**config.mk**
```make
export PLATFORM = asap7
export DESIGN_NAME = uart_rx_frame
export DESIGN_NICKNAME = d
export VERILOG_FILES = /design/src/rtl/uart_pkg.sv /design/src/rtl/uart_rx_sync.sv /design/src/rtl/uart_rx_frame.sv
export SDC_FILE = /design/constraint.sdc
export NUM_CORES = 1
export LEC_CHECK = 0
export ABC_AREA = 0
export BUFFER_PORTS_ARGS = -buffer_cell BUFx4_ASAP7_75t_R
export CORE_MARGIN = 1.5
export CORE_UTILIZATION = 62
export CORNER = BC
export DETAILED_ROUTE_END_ITERATION = 16
export HOLD_SLACK_MARGIN = 5.0
export PLACE_DENSITY = 0.85
export SYNTH_ARGS = -nofsm -noshare
export SYNTH_HDL_FRONTEND = slang
export SYNTH_HIERARCHICAL = 1
export SYNTH_MINIMUM_KEEP_SIZE = 0
export SYNTH_SLANG_ARGS = --single-unit
```
**constraint.sdc**
```tcl
# times in ps, capacitances in fF
create_clock -name clk -period 220 [get_ports clk]
set_input_delay 44 -clock clk [delete_from_list [all_inputs] [get_ports clk]]
set_output_delay 44 -clock clk [all_outputs]
set_load 2 [all_outputs]
```
**src/rtl/uart_pkg.sv**
```systemverilog
// Shared UART definitions: FSM state encoding, default frame width,
// parity-mode constants and the receive status strobe bundle.
package uart_pkg;

  localparam logic [2:0] ST_IDLE   = 3'd0;
  localparam logic [2:0] ST_START  = 3'd1;
  localparam logic [2:0] ST_DATA   = 3'd2;
  localparam logic [2:0] ST_PARITY = 3'd3;
  localparam logic [2:0] ST_STOP   = 3'd4;

  typedef enum logic [2:0] {
    IDLE   = ST_IDLE,
    START  = ST_START,
    DATA   = ST_DATA,
    PARITY = ST_PARITY,
    STOP   = ST_STOP
  } rx_state_e;

  localparam int DEFAULT_DATA_BITS = 8;

  localparam bit PAR_EVEN = 1'b0;
  localparam bit PAR_ODD  = 1'b1;

  // At most one field is set in any cycle.
  typedef struct packed {
    logic frame_err;
    logic parity_err;
    logic valid;
  } rx_status_t;

endpackage

```
**src/rtl/uart_rx_sync.sv**
```systemverilog
// Two-flop synchroniser for the serial line plus a history flop that
// yields a one-cycle falling-edge pulse. All flops reset to the idle level.
module uart_rx_sync (
  input  logic clk,
  input  logic reset,
  input  logic rx,
  output logic rx_s,
  output logic fall_edge
);

  logic [2:0] sr;

  always_ff @(posedge clk) begin
    if (reset) sr <= 3'b111;
    else       sr <= {sr[1:0], rx};
  end

  assign rx_s      = sr[1];
  assign fall_edge = sr[2] & ~sr[1];

endmodule

```
**src/rtl/uart_rx_frame.sv**
```systemverilog
// UART receive framing FSM: start/data/parity/stop sequencing on the
// mid-bit baud tick, with registered one-cycle result strobes.
module uart_rx_frame
  import uart_pkg::*;
#(
  parameter int DATA_BITS  = DEFAULT_DATA_BITS,
  parameter bit PARITY_EN  = 1'b0,
  parameter bit PARITY_ODD = PAR_EVEN
) (
  input  logic                 clk,
  input  logic                 reset,
  input  logic                 rx,
  input  logic                 clk_baud,
  output logic                 baud_enable,
  output logic [DATA_BITS-1:0] rx_data,
  output logic                 rx_valid,
  output logic                 frame_error,
  output logic                 parity_error,
  output logic                 busy
);

  localparam int CW = $clog2(DATA_BITS + 1);

  logic rx_s, fall_edge;

  uart_rx_sync u_sync (
    .clk       (clk),
    .reset     (reset),
    .rx        (rx),
    .rx_s      (rx_s),
    .fall_edge (fall_edge)
  );

  rx_state_e            state, state_n;
  logic                 en_n;
  logic [DATA_BITS-1:0] sh, sh_n, data_n;
  logic [CW-1:0]        cnt, cnt_n;
  logic                 par, par_n;
  rx_status_t           stat, stat_n;

  always_ff @(posedge clk) begin
    if (reset) begin
      state       <= IDLE;
      baud_enable <= 1'b0;
      sh          <= '0;
      cnt         <= '0;
      par         <= 1'b0;
      rx_data     <= '0;
      stat        <= '0;
    end else begin
      state       <= state_n;
      baud_enable <= en_n;
      sh          <= sh_n;
      cnt         <= cnt_n;
      par         <= par_n;
      rx_data     <= data_n;
      stat        <= stat_n;
    end
  end

  always_comb begin
    state_n = state;
    en_n    = baud_enable;
    sh_n    = sh;
    cnt_n   = cnt;
    par_n   = par;
    data_n  = rx_data;
    stat_n  = '0;
    case (state)
      IDLE: if (fall_edge) begin
        en_n    = 1'b1;
        state_n = START;
      end
      START: if (clk_baud) begin
        if (!rx_s) begin
          state_n = DATA;
          cnt_n   = '0;
        end else begin
          // Glitch or noise: line was high again at mid start bit.
          en_n    = 1'b0;
          state_n = IDLE;
        end
      end
      DATA: if (clk_baud) begin
        sh_n  = {rx_s, sh[DATA_BITS-1:1]};
        cnt_n = cnt + 1'b1;
        if (cnt == CW'(DATA_BITS - 1)) state_n = PARITY_EN ? PARITY : STOP;
      end
      PARITY: if (clk_baud) begin
        par_n   = rx_s;
        state_n = STOP;
      end
      STOP: if (clk_baud) begin
        en_n    = 1'b0;
        state_n = IDLE;
        data_n  = sh;
        if (!rx_s)
          stat_n.frame_err = 1'b1;
        else if (PARITY_EN && (par != ((^sh) ^ PARITY_ODD)))
          stat_n.parity_err = 1'b1;
        else
          stat_n.valid = 1'b1;
      end
      default: begin
        en_n    = 1'b0;
        state_n = IDLE;
      end
    endcase
  end

  assign rx_valid     = stat.valid;
  assign frame_error  = stat.frame_err;
  assign parity_error = stat.parity_err;
  assign busy         = (state != IDLE);

endmodule

```
==> results of run 1 <==
==> through the flow <==
stage          std cells  utilization [%]  hold WS, ps
5_1_grt              199             71.7         20.2
3_3_place_gp         191             68.9         30.6
6_report             199             71.7         21.0
2_1_floorplan        147                -         30.3
4_1_cts              199             71.7         20.7
3_5_place_dp         191             68.9         30.6
==> routing by layer <==
| metal | part of all wire, % | up-vias | GRT usage [%] |
|---|---|---|---|
| M7 | 0 | - | 0 |
| M6 | 0 | 0 | 0 |
| M5 | 3.7 | 0 | 2.07 |
| M4 | 7.1 | 17 | 2.36 |
| M3 | 49 | 64 | 9.82 |
| M2 | 40 | 646 | 11.6 |
| M1 | - | 508 | - |
==> flip-flops by register name, indices dropped and copies added (netlist names) <==
name         flops
frame_error      1
sh               8
baud_enable      1
rx_valid         1
rx_data          8
u_sync/sr        3
state            3
cnt              4
==> cells in the final DEF (no fill, tap or decap) <==
cell	Yosys	layout
AND3x1	4	4
AND4x2	3	3
AND5x1	1	1
AO21x1	2	2
AOI211x1	1	1
AOI21x1	1	1
AOI22x1	1	1
BUFx12	0	1
BUFx2	4	5
BUFx3	1	1
BUFx4	0	15
BUFx4f	0	2
DFFHQNx1	29	29
INVx1	21	21
INVx2	3	3
INVx3	1	1
INVx4	1	1
INVx5	1	1
NAND2x1	20	20
NAND3x1	1	1
NOR2x1	3	3
NOR2x2	2	2
OA211x2	25	25
OA21x2	1	1
OAI21x1	4	4
OR2x2	1	1
OR2x4	1	1
OR3x1	3	3
OR3x2	1	1
OR4x1	2	2
OR5x1	1	1
TIELOx1	1	1
==> worst paths after layout <==
kind | endpoint | slack, ps | cells after the start
setup / recovery | busy | 10 | 3
hold reg to reg | u_sync/sr[1] | 31 | 1
hold / removal | state[2] | 21 | 2
setup reg to reg | cnt[1] | 38 | 4
==> kinds of logic after synthesis <==
family / Yosys count / share of synthesized area, %
AO/OA/AOI/OAI: 35 / 20.9
buffers and inverters: 39 / 14.6
flip-flops: 29 / 43.1
other: 1 / 0.223
AND/OR/NAND/NOR: 43 / 21.2
==> power breakdown <==
group / internal (mW) / leakage [nW] / switching, mW
Clock: 0.0827 / 0.620 / 0.0699
Sequential: 0.204 / 4.68 / 0.00325
Combinational: 0.0180 / 9.21 / 0.0191
==> critical path, delay by kind of cell, from the launching register on <==
kind / cells / cell delay [ps]
and+or+nand+nor: 1 / 31
DFF: 1 / 70
buffers and inverters: 2 / 26
==> area by class of cell <==
type	instances	area [sq um]	area share (%)
multi-input cells	78	8.27	38.0
inverters	27	1.36	6.24
flip-flops and latches	29	8.46	38.9
repair buffers	16	1.62	7.44
well taps	40	1.17	5.37
clock buffers	8	0.831	3.82
tie cells	1	0.0437	0.201
==> results summary, run 1 <==
The setup-violating endpoint count in the final report is 0. The number of resized instances in the post-cts repair step is 0. The final weighted congestion of routability-driven global placement is around 0.5. The actual slew at the worst max-slew pin came out at approximately 83 ps.

TritonCTS built the clock tree. Across the routed clock network, the largest skew measured is roughly 3 ps. The worst-case setup margin in the final layout is around 10 ps. The row count is 20. The number of filler cells placed in the layout came out at ~150. The routed length on M4 came out at approximately 21 um. The all-layer global routing usage came out at under 10%.

Clock-pin slew was measured on the worst setup and hold paths at between 20 and 25 ps. After detailed placement, the total cell area comes to 20.9 sq um. The post-route cell area came out at ~22 sq um. The cell sitting at the root of the clock tree is a BUFx2.

Clock latency on the worst-skew pair, taken at its later pin, is 37 ps. The iteration-0 DRC count of the detailed router came out at between 40 and 50. The commonest register cell after synthesis is DFFHQNx1. The final critical path time including I/O delays and setup is around 210 ps. The required time at the worst-slack endpoint is roughly 180 ps.

The number of buffers inserted for hold repair after clock tree synthesis came out at 0. The routed length per placed instance is approximately 1.5 um. The number of I/O pins came out at 17. For this design, the slowest cell found on the critical path is DFFHQNx1. The startpoint identified for the worst register-to-register timing path is state[1]. The share of layout cells above drive strength 1 is around two fifths.

The number of failing hold endpoints at the final stage came out at 0. The sum of overflow across all layers after global routing came out at 0. After synthesis, flip-flops and latches occupy 43.1% of the total area. The global-route wire length before repair came out at slightly above 500 um.

For this run, asynchronously set or reset flops after synthesis account for 0%. The length of routed wiring on M2 came out at roughly 120 um. Summing internal, switching and leakage power gives approximately 400 uW. The flow ran to the end, and the final reports show no timing, DRC or antenna violations. The distinct cell type count after synthesis is 31. The die covers about 74 sq um. Power spread over the standard cell area amounts to about 18000 mW/mm^2.

The final worst-path cycle share is between 90 and 100%. The number of global-route vias before repair was between 1000 and 1500. In this run the most critical hold path is launched from reset. Entering global routing, the biggest net connects 23 pins. The die outline height is roughly 8.6 um.

The number of pins with negative max-slew slack in the final report is 0. Of all cell types, the one taking the most synthesized area is DFFHQNx1. Walking the worst path, the cells encountered are AND3x1 > INVx1 > BUFx4. The worst max-slew margin expressed relative to the limit came out at around three quarters.

The critical path startpoint is state[1]. TritonCTS created 5 clock buffers. Max-cap violations in this run came to 0. For this run, the number of Yosys warnings is 33. The width of the chip is roughly 8.6 um. The layout-stage area growth over the synthesis result is 10.7%. The arrival time of the worst setup path is between 150 and 200 ps. The effective utilization at floorplan came out at between 60% and 70%. The worst setup path is captured at an output pin. After detailed routing, the M3 layer carries approximately 150 um of wire. The startpoint class of the critical path is a register. The synthesized netlist net count came out at 151.

Setup repair after global routing left no endpoint under its margin. The number of flip-flops and latches in the synthesized netlist is 29. Ranked by instance count, the synthesized netlist is headed by DFFHQNx1 (29), OA211x2 (25), INVx1 (21), NAND2x1 (20), BUFx6f (6). By startpoint and endpoint, the worst setup path is classified as reg2out. The overall routed net length is between 200 and 300 um. The leakage power summed over all cells is between 10 and 15 nW. The total number of vias is ~1200. The number of H-tree levels came out at 2. 0 antenna diodes ended up in the layout. The biggest cell delay along the critical path is around 70 ps. The first detailed-routing pass ran for 4 iterations.

The buffers inserted during post-CTS setup optimization came out at 0. The synthesized instance count came out at 147. The antenna violation net count after detailed routing came out at 0. The number of buffers added on ports is 15.

By instance count, the leading cell after synthesis is DFFHQNx1. The share of the synthesized area in the top cell type is 43.1%. The cell area after synthesis is 19.6 sq um. The worst supply voltage drop on vdd is ~11 mV.

The core box area came out at just over 30 sq um. Sorting the synthesized cells by area gives the leading types as DFFHQNx1 (43%), OA211x2 (15%), NAND2x1 (8.9%), INVx1 (4.7%), BUFx6f (4.5%). The clock sink count came out at 29. The number of buffers on the longest clock path is 2. Averaged over all synthesized cells, the footprint is approximately 0.13 sq um. The minimum setup slack after placement came out at ~37 ps.

For this run, design rule violations remaining after detail routing come to 0. The half-perimeter wire length after placement came out at 209 um. The post-detailed-route via-to-cell ratio is ~6.2. The highest achievable clock rate came out at 4770 MHz. Summed over all failing endpoints, the final setup total negative slack is 0 ps. The worst hold path class is in2reg. Of all nets on the critical path, the largest fanout is 11. The net count reported at finish came out at approximately 160.
Power figures use the tool's default switching activity.
==> run 2: changes to the inputs <==
Settings changed: ABC_AREA 0 to unset, CORE_MARGIN 1.5 to 2, CORE_UTILIZATION 62 to 64, CTS_BUF_LIST set to BUFx8_ASAP7_75t_R, PLACE_DENSITY 0.85 to 0.88.
==> run 2 against run 1 <==
Worst setup slack better by 4.0 ps. Via count up 1.9%. Critical path type unchanged. First-iteration DRC count up 88%. Critical path depth unchanged.
==> results summary, run 2 (synthesis results as in run 1) <==
Cells with a size suffix above 1 make up around two fifths of the layout. Detailed routing placed a total of ~27 um of wire on M4. The floorplan step defined a core boundary enclosing roughly 28 sq um. The run finished with clean final reports.

The number of I/O pins is 17. The worst setup path is of the reg2out kind. From left edge to right edge, the die measures roughly 9.5 um. The count of buffers added on input and output ports is 15. The number of resized instances in the post-cts repair step is 0.

The tool flagged a number of max-cap violations equal to 0. After clock tree synthesis, the flow added hold-fix buffers numbering 0. Setup total negative slack on the finished layout was measured at 0 ps. The largest net degree at the start of global routing is 23. The number of global-route vias before repair is about 1100. The setup-violating endpoint count in the final report came out at 0.

The number of H-tree levels came out at 2. The clock sink count is 29. The part of the total power dissipated in the clock network is 46.8%. The net count reported at finish is approximately 160. The antenna diode count is 0. The amount of wire on M3 after detailed routing is ~150 um. The number of buffers on the longest clock path is 2. At the worst endpoint, the required time is approximately 180 ps. Summed over all cells, the static leakage comes to roughly 15 nW. The power share of the combinational group came out at between 7 and 8%. The half-perimeter wire length after placement came out at roughly 220 um. The global-route wire length before repair is 509 um. The die outline height is about 9.5 um. After clock tree synthesis, the clock-pin slew on the worst setup and hold paths is approximately 10 ps. The effective utilization at floorplan came out at between 70 and 80%. The count of unresolved DRC violations after routing is 0. The maximum fanout count along the critical path is 11. The switching power total is between 90 and 100 uW. The number of buffers added by the clock tree synthesis step came out at 5.

Setup repair after global routing left no endpoint under its margin. The post-detailed-route via-to-cell ratio came out at between 6 and 7. The kind of capture point of the worst setup path is an output pin.

Measured against its own limit, the worst slew margin works out to about 72%. The clock latency reported for the late side of the worst-skew pair came out at 35 ps. The multi-input combinational cells in the finished layout cover a total of approximately 8.3 sq um.

The cell area after placement came out at between 20 and 25 sq um. The routed length per placed instance came out at 1.55 um. The highest achievable clock rate came out at approximately 4900 MHz. The final worst-path cycle share is between 90 and 100%. The startpoint class of the critical path is a register. The tree is rooted in a BUFx8. The worst hold path belongs to the class in2reg.

After filler insertion, the fill cell instance count of the layout stands at between 100 and 150. The number of detailed-route iterations in the first pass came out at 3. The final weighted congestion of routability-driven global placement came out at just under 0.5. The length of routed wiring on M2 is around 120 um. The buffers inserted during post-CTS setup optimization came out at 0. The antenna violation net count after detailed routing came out at 0. STA puts the critical path data arrival time at ~160 ps. The area of the die came out at around 91 sq um.

The number of pins with negative max-slew slack in the final report was 0. The worst setup skew after layout came out at roughly 1.5 ps. The largest registers in the layout are rx_data x8, sh x8, cnt x4. In the final layout, flip-flops and latches occupy between 8 and 9 sq um. The worst supply voltage drop on vdd is approximately 15 mV. The layout-stage area growth over the synthesis result is 12.3%. Of the total power, the share spent switching nets is between 20 and 25%. The number of failing hold endpoints at the final stage was 0. The total number of vias is 1259. The total power per unit cell area came out at roughly 21000 mW/mm^2. Cell internal power was estimated by the tool at roughly 370 uW.

The overall routed net length is roughly 300 um. The CTS tree is built. Once layout is done, the placed cells without fillers occupy roughly 22 sq um. After the first detailed-routing iteration, the DRC count stood at 90. Leaving out fill and tap cells, the most frequent cell in the layout is DFFHQNx1.

The sequential fraction of design power is 45.5%. The actual slew at the worst max-slew pin came out at between 80 and 90 ps. The final critical path time including I/O delays and setup is between 200 and 250 ps.

The library cells used most frequently in the layout, excluding fill and tap cells, are DFFHQNx1 (29), OA211x2 (25), INVx1 (21). The all-layer global routing usage is 4.34%. After floorplanning, the core was divided into 19 placement rows.

The sum of overflow across all layers after global routing came out at 0.
==> run 2: cell count changes in the layout (fill, tap and decap cells not counted), sizes merged <==
cell and change:
BUF -2, INV +1
==> run 2: path summary, 6_finish.rpt <==
| check | start | depth (start not counted) | to | slack (ps) |
|---|---|---|---|---|
| setup / recovery | state[1] | 3 | busy | 14 |
| hold / removal | reset | 2 | cnt[2] | 24 |
| setup reg to reg | state[0] | 4 | sh[0] | 40 |
| hold reg to reg | u_sync/sr[0] | 1 | u_sync/sr[1] | 31 |
==> run 2: layer usage <==
| layer | vias up | GRT usage [%] | share of wire, % |
|---|---|---|---|
| M4 | 16 | 2.17 | 8.9 |
| M6 | 0 | 0 | 0 |
| M7 | - | 0 | 0 |
| M2 | 660 | 9.71 | 39 |
| M5 | 0 | 1.42 | 3.3 |
| M3 | 77 | 7.95 | 48 |
| M1 | 506 | - | - |
==> run 2: area by class of cell <==
cell class	instances	share of cell area [%]
sequential	29	38.4
multi-input combinational	78	37.5
timing repair buffer	15	6.94
inverter	27	6.15
clock buffer	7	5.56
tap	38	5.03
clock inverter	1	0.265
tie	1	0.198
==> run 2: power by group through the flow <==
stage | Combinational [mW] | Clock (mW) | Sequential, mW
6_report | 0.0357 | 0.217 | 0.211
5_1_grt | 0.0375 | 0.225 | 0.211
4_1_cts | 0.0359 | 0.219 | 0.211
3_5_place_dp | 0.0358 | 0 | 0.216
3_3_place_gp | 0.0353 | 0 | 0.216
2_1_floorplan | 0.0318 | 0 | 0.214
==> run 2: stage by stage <==
| step | util [%] | total power [mW] | hold slack (ps) | setup WS, ps | cells |
|---|---|---|---|---|---|
| after floorplan | - | 0.246 | 30.3 | 62.3 | 147 |
| after global placement | 74.2 | 0.252 | 31.0 | 39.7 | 188 |
| after detailed placement | 74.2 | 0.252 | 31.4 | 37.9 | 188 |
| after CTS | 78.8 | 0.466 | 24.2 | 16.1 | 196 |
| after global routing | 78.8 | 0.473 | 23.9 | 10.9 | 196 |
| final | 78.8 | 0.463 | 23.8 | 14.4 | 196 |
==> run 2: worst max-delay path, stage by stage, from the launching register on <==
cell and delay (ps):
DFFHQNx1 68, AND3x1 31, INVx1 7, BUFx4 19
==> run 3: changes to the inputs <==
Settings changed: ABC_CLOCK_PERIOD_IN_PS set to 220, RECOVER_POWER set to 25.
==> run 3 against run 2 <==
Fmax is the same. Combinational power is essentially flat. Critical endpoint unchanged. Cell area is essentially flat. Total power is essentially flat. Via count is the same. Clock-buffer cell count is the same. Critical path depth is the same. Non-clock buffer count is the same. Cell count is the same.
==> results summary, run 3 (synthesis results as in run 1) <==
The flow ran to the end, and the final reports show no timing, DRC or antenna violations. The clock input transition at the sequential cells of the worst setup and hold paths is between 10 and 15 ps. The final worst-path cycle share is 93.4%. The total negative slack for setup checks is 0 ps. After detailed routing, the total wire length is approximately 300 um. The amount of wire on M3 after detailed routing came out at roughly 150 um. The worst path needs slightly above 200 ps of the cycle, external delays included. Setup violations remaining at the end of the flow were counted as 0. Leaving out fill and tap cells, the most frequent cell in the layout is DFFHQNx1. The layout-stage area growth over the synthesis result is 12.2%.

The highest layer touched by signal routing is M5. Hold repair after CTS inserted 0 buffers. The buffers inserted during post-CTS setup optimization is 0. The net count reported at finish came out at roughly 160.

For this run, design rule violations remaining after detail routing come to 0. The number of failing hold endpoints at the final stage is 0. The row count came out at 19.

TritonCTS built the clock tree. The required time at the worst-slack endpoint is approximately 180 ps. The width of the chip came out at between 9 and 10 um. Clock skew on the completed layout was measured at roughly 1.5 ps. The worst setup path is of the reg2out kind. The clock sink count came out at 29.

The area of the die is slightly above 90 sq um. The min-delay analysis places its worst path in the category in2reg. Buffers placed on the I/O ports in this run total 15. The global-route wire length before repair came out at around 510 um.

17 I/O pins were placed. The later pin in the worst-skew pair is clocked with a latency of about 35 ps. The clock passes through at most 2 buffers.

Static timing analysis puts the maximum clock frequency at just under 5000 MHz. The leakage power summed over all cells is between 10 and 15 nW. Setup repair after global routing left no endpoint under its margin. The number of detailed-route iterations in the first pass is 3. The top cell types in the final layout, fill and taps aside, are DFFHQNx1 (29), OA211x2 (25), INVx1 (22). Across the run, the number of max-cap violations was 0. The final core utilization is between 70% and 80%. At the worst endpoint, the arrival time is ~160 ps. The total power per unit cell area came out at between 20000 and 25000 mW/mm^2. The worst max-slew margin expressed relative to the limit is between 70% and 80%. The detailed router put a total of 119 um of wire on M2. The half-perimeter wire length after placement came out at around 220 um. The final weighted congestion of routability-driven global placement came out at between 0.4 and 0.5.

The number of resized instances in the post-cts repair step came out at 0. The actual slew at the worst max-slew pin is a little under 90 ps. The number of global-route vias before repair came out at 1123. The routed length on M4 is approximately 27 um. The number of pins with negative max-slew slack in the final report came to 0. The die is roughly 9.5 um tall. The largest registers in the layout are rx_data x8, sh x8, cnt x4. The buffer type at the clock tree root is BUFx8. The core box area is about 28 sq um. Along the worst path, the maximum fanout reaches 11. The antenna diode count is 0.

The antenna violation net count after detailed routing came out at 0. The total number of vias came out at ~1300. The iteration-0 DRC count of the detailed router came out at 90. The share of layout cells above drive strength 1 came out at roughly two fifths. Global routing finished with a remaining overflow of 0. Once the floorplan was initialized, standard cells occupied between 70% and 80% of the core. The all-layer global routing usage is 4.34%. The number of buffers added by the clock tree synthesis step is 5. The worst supply voltage drop on vdd came out at approximately 15 mV. The startpoint class of the critical path is a register.

The number of H-tree levels is 2. The post-detailed-route via-to-cell ratio came out at between 6 and 7. The kind of capture point of the worst setup path is an output pin. The routed length per placed instance came out at ~1.6 um. The largest net degree at the start of global routing came out at 23.
-- run 3: cell types whose count changed in the layout (fill, tap and decap cells not counted) --
cell / change
INVx2: -1
INVx1: +1
-- run 3: final cells by class --
| type | count | area [sq um] |
|---|---|---|
| clock buffer | 7 | 1.22 |
| sequential | 29 | 8.46 |
| inverter | 27 | 1.34 |
| tie | 1 | 0.0437 |
| timing repair buffer | 15 | 1.53 |
| clock inverter | 1 | 0.0583 |
| fill | 137 | 5.95 |
| multi-input combinational | 78 | 8.27 |
| tap | 38 | 1.11 |
-- run 3: per-layer routing --
layer | GRT usage, % | up-vias
M3 | 7.95 | 77
M7 | 0 | -
M5 | 1.42 | 0
M6 | 0 | 0
M1 | - | 506
M4 | 2.17 | 16
M2 | 9.71 | 660
-- run 3: critical path: stages (launching register included) --
cell and delay (ps):
DFFHQNx1 68, AND3x1 31, INVx1 7, BUFx4 19
-- run 3: report_power, final --
group / internal, mW / total (mW) / switching, mW
logic: 0.0174 / 0.0356 / 0.0182
registers: 0.207 / 0.211 / 0.00412
clock network: 0.144 / 0.217 / 0.0723
total: 0.368 / 0.463 / 0.0946
-- run 3: stage by stage --
stage               hold slack [ps]  power [mW]  cell area (sq um)  setup slack (ps)  std cells
CTS                            24.2       0.466               22.0              16.1        196
global placement               31.0       0.252               20.8              39.7        188
floorplan                      30.3       0.246               19.6              62.3        147
detailed placement             31.4       0.252               20.8              37.9        188
global route                   23.4       0.473               22.0              10.9        196
finish                         23.2       0.463               22.0              14.4        196
-- run 3: final timing paths --
kind,from,end,slack [ps],cells after the start
hold / removal,reset,cnt[2],23,2
hold reg to reg,u_sync/sr[0],u_sync/sr[1],31,1
setup / recovery,state[1],busy,14,3
setup reg to reg,state[0],sh[0],40,4
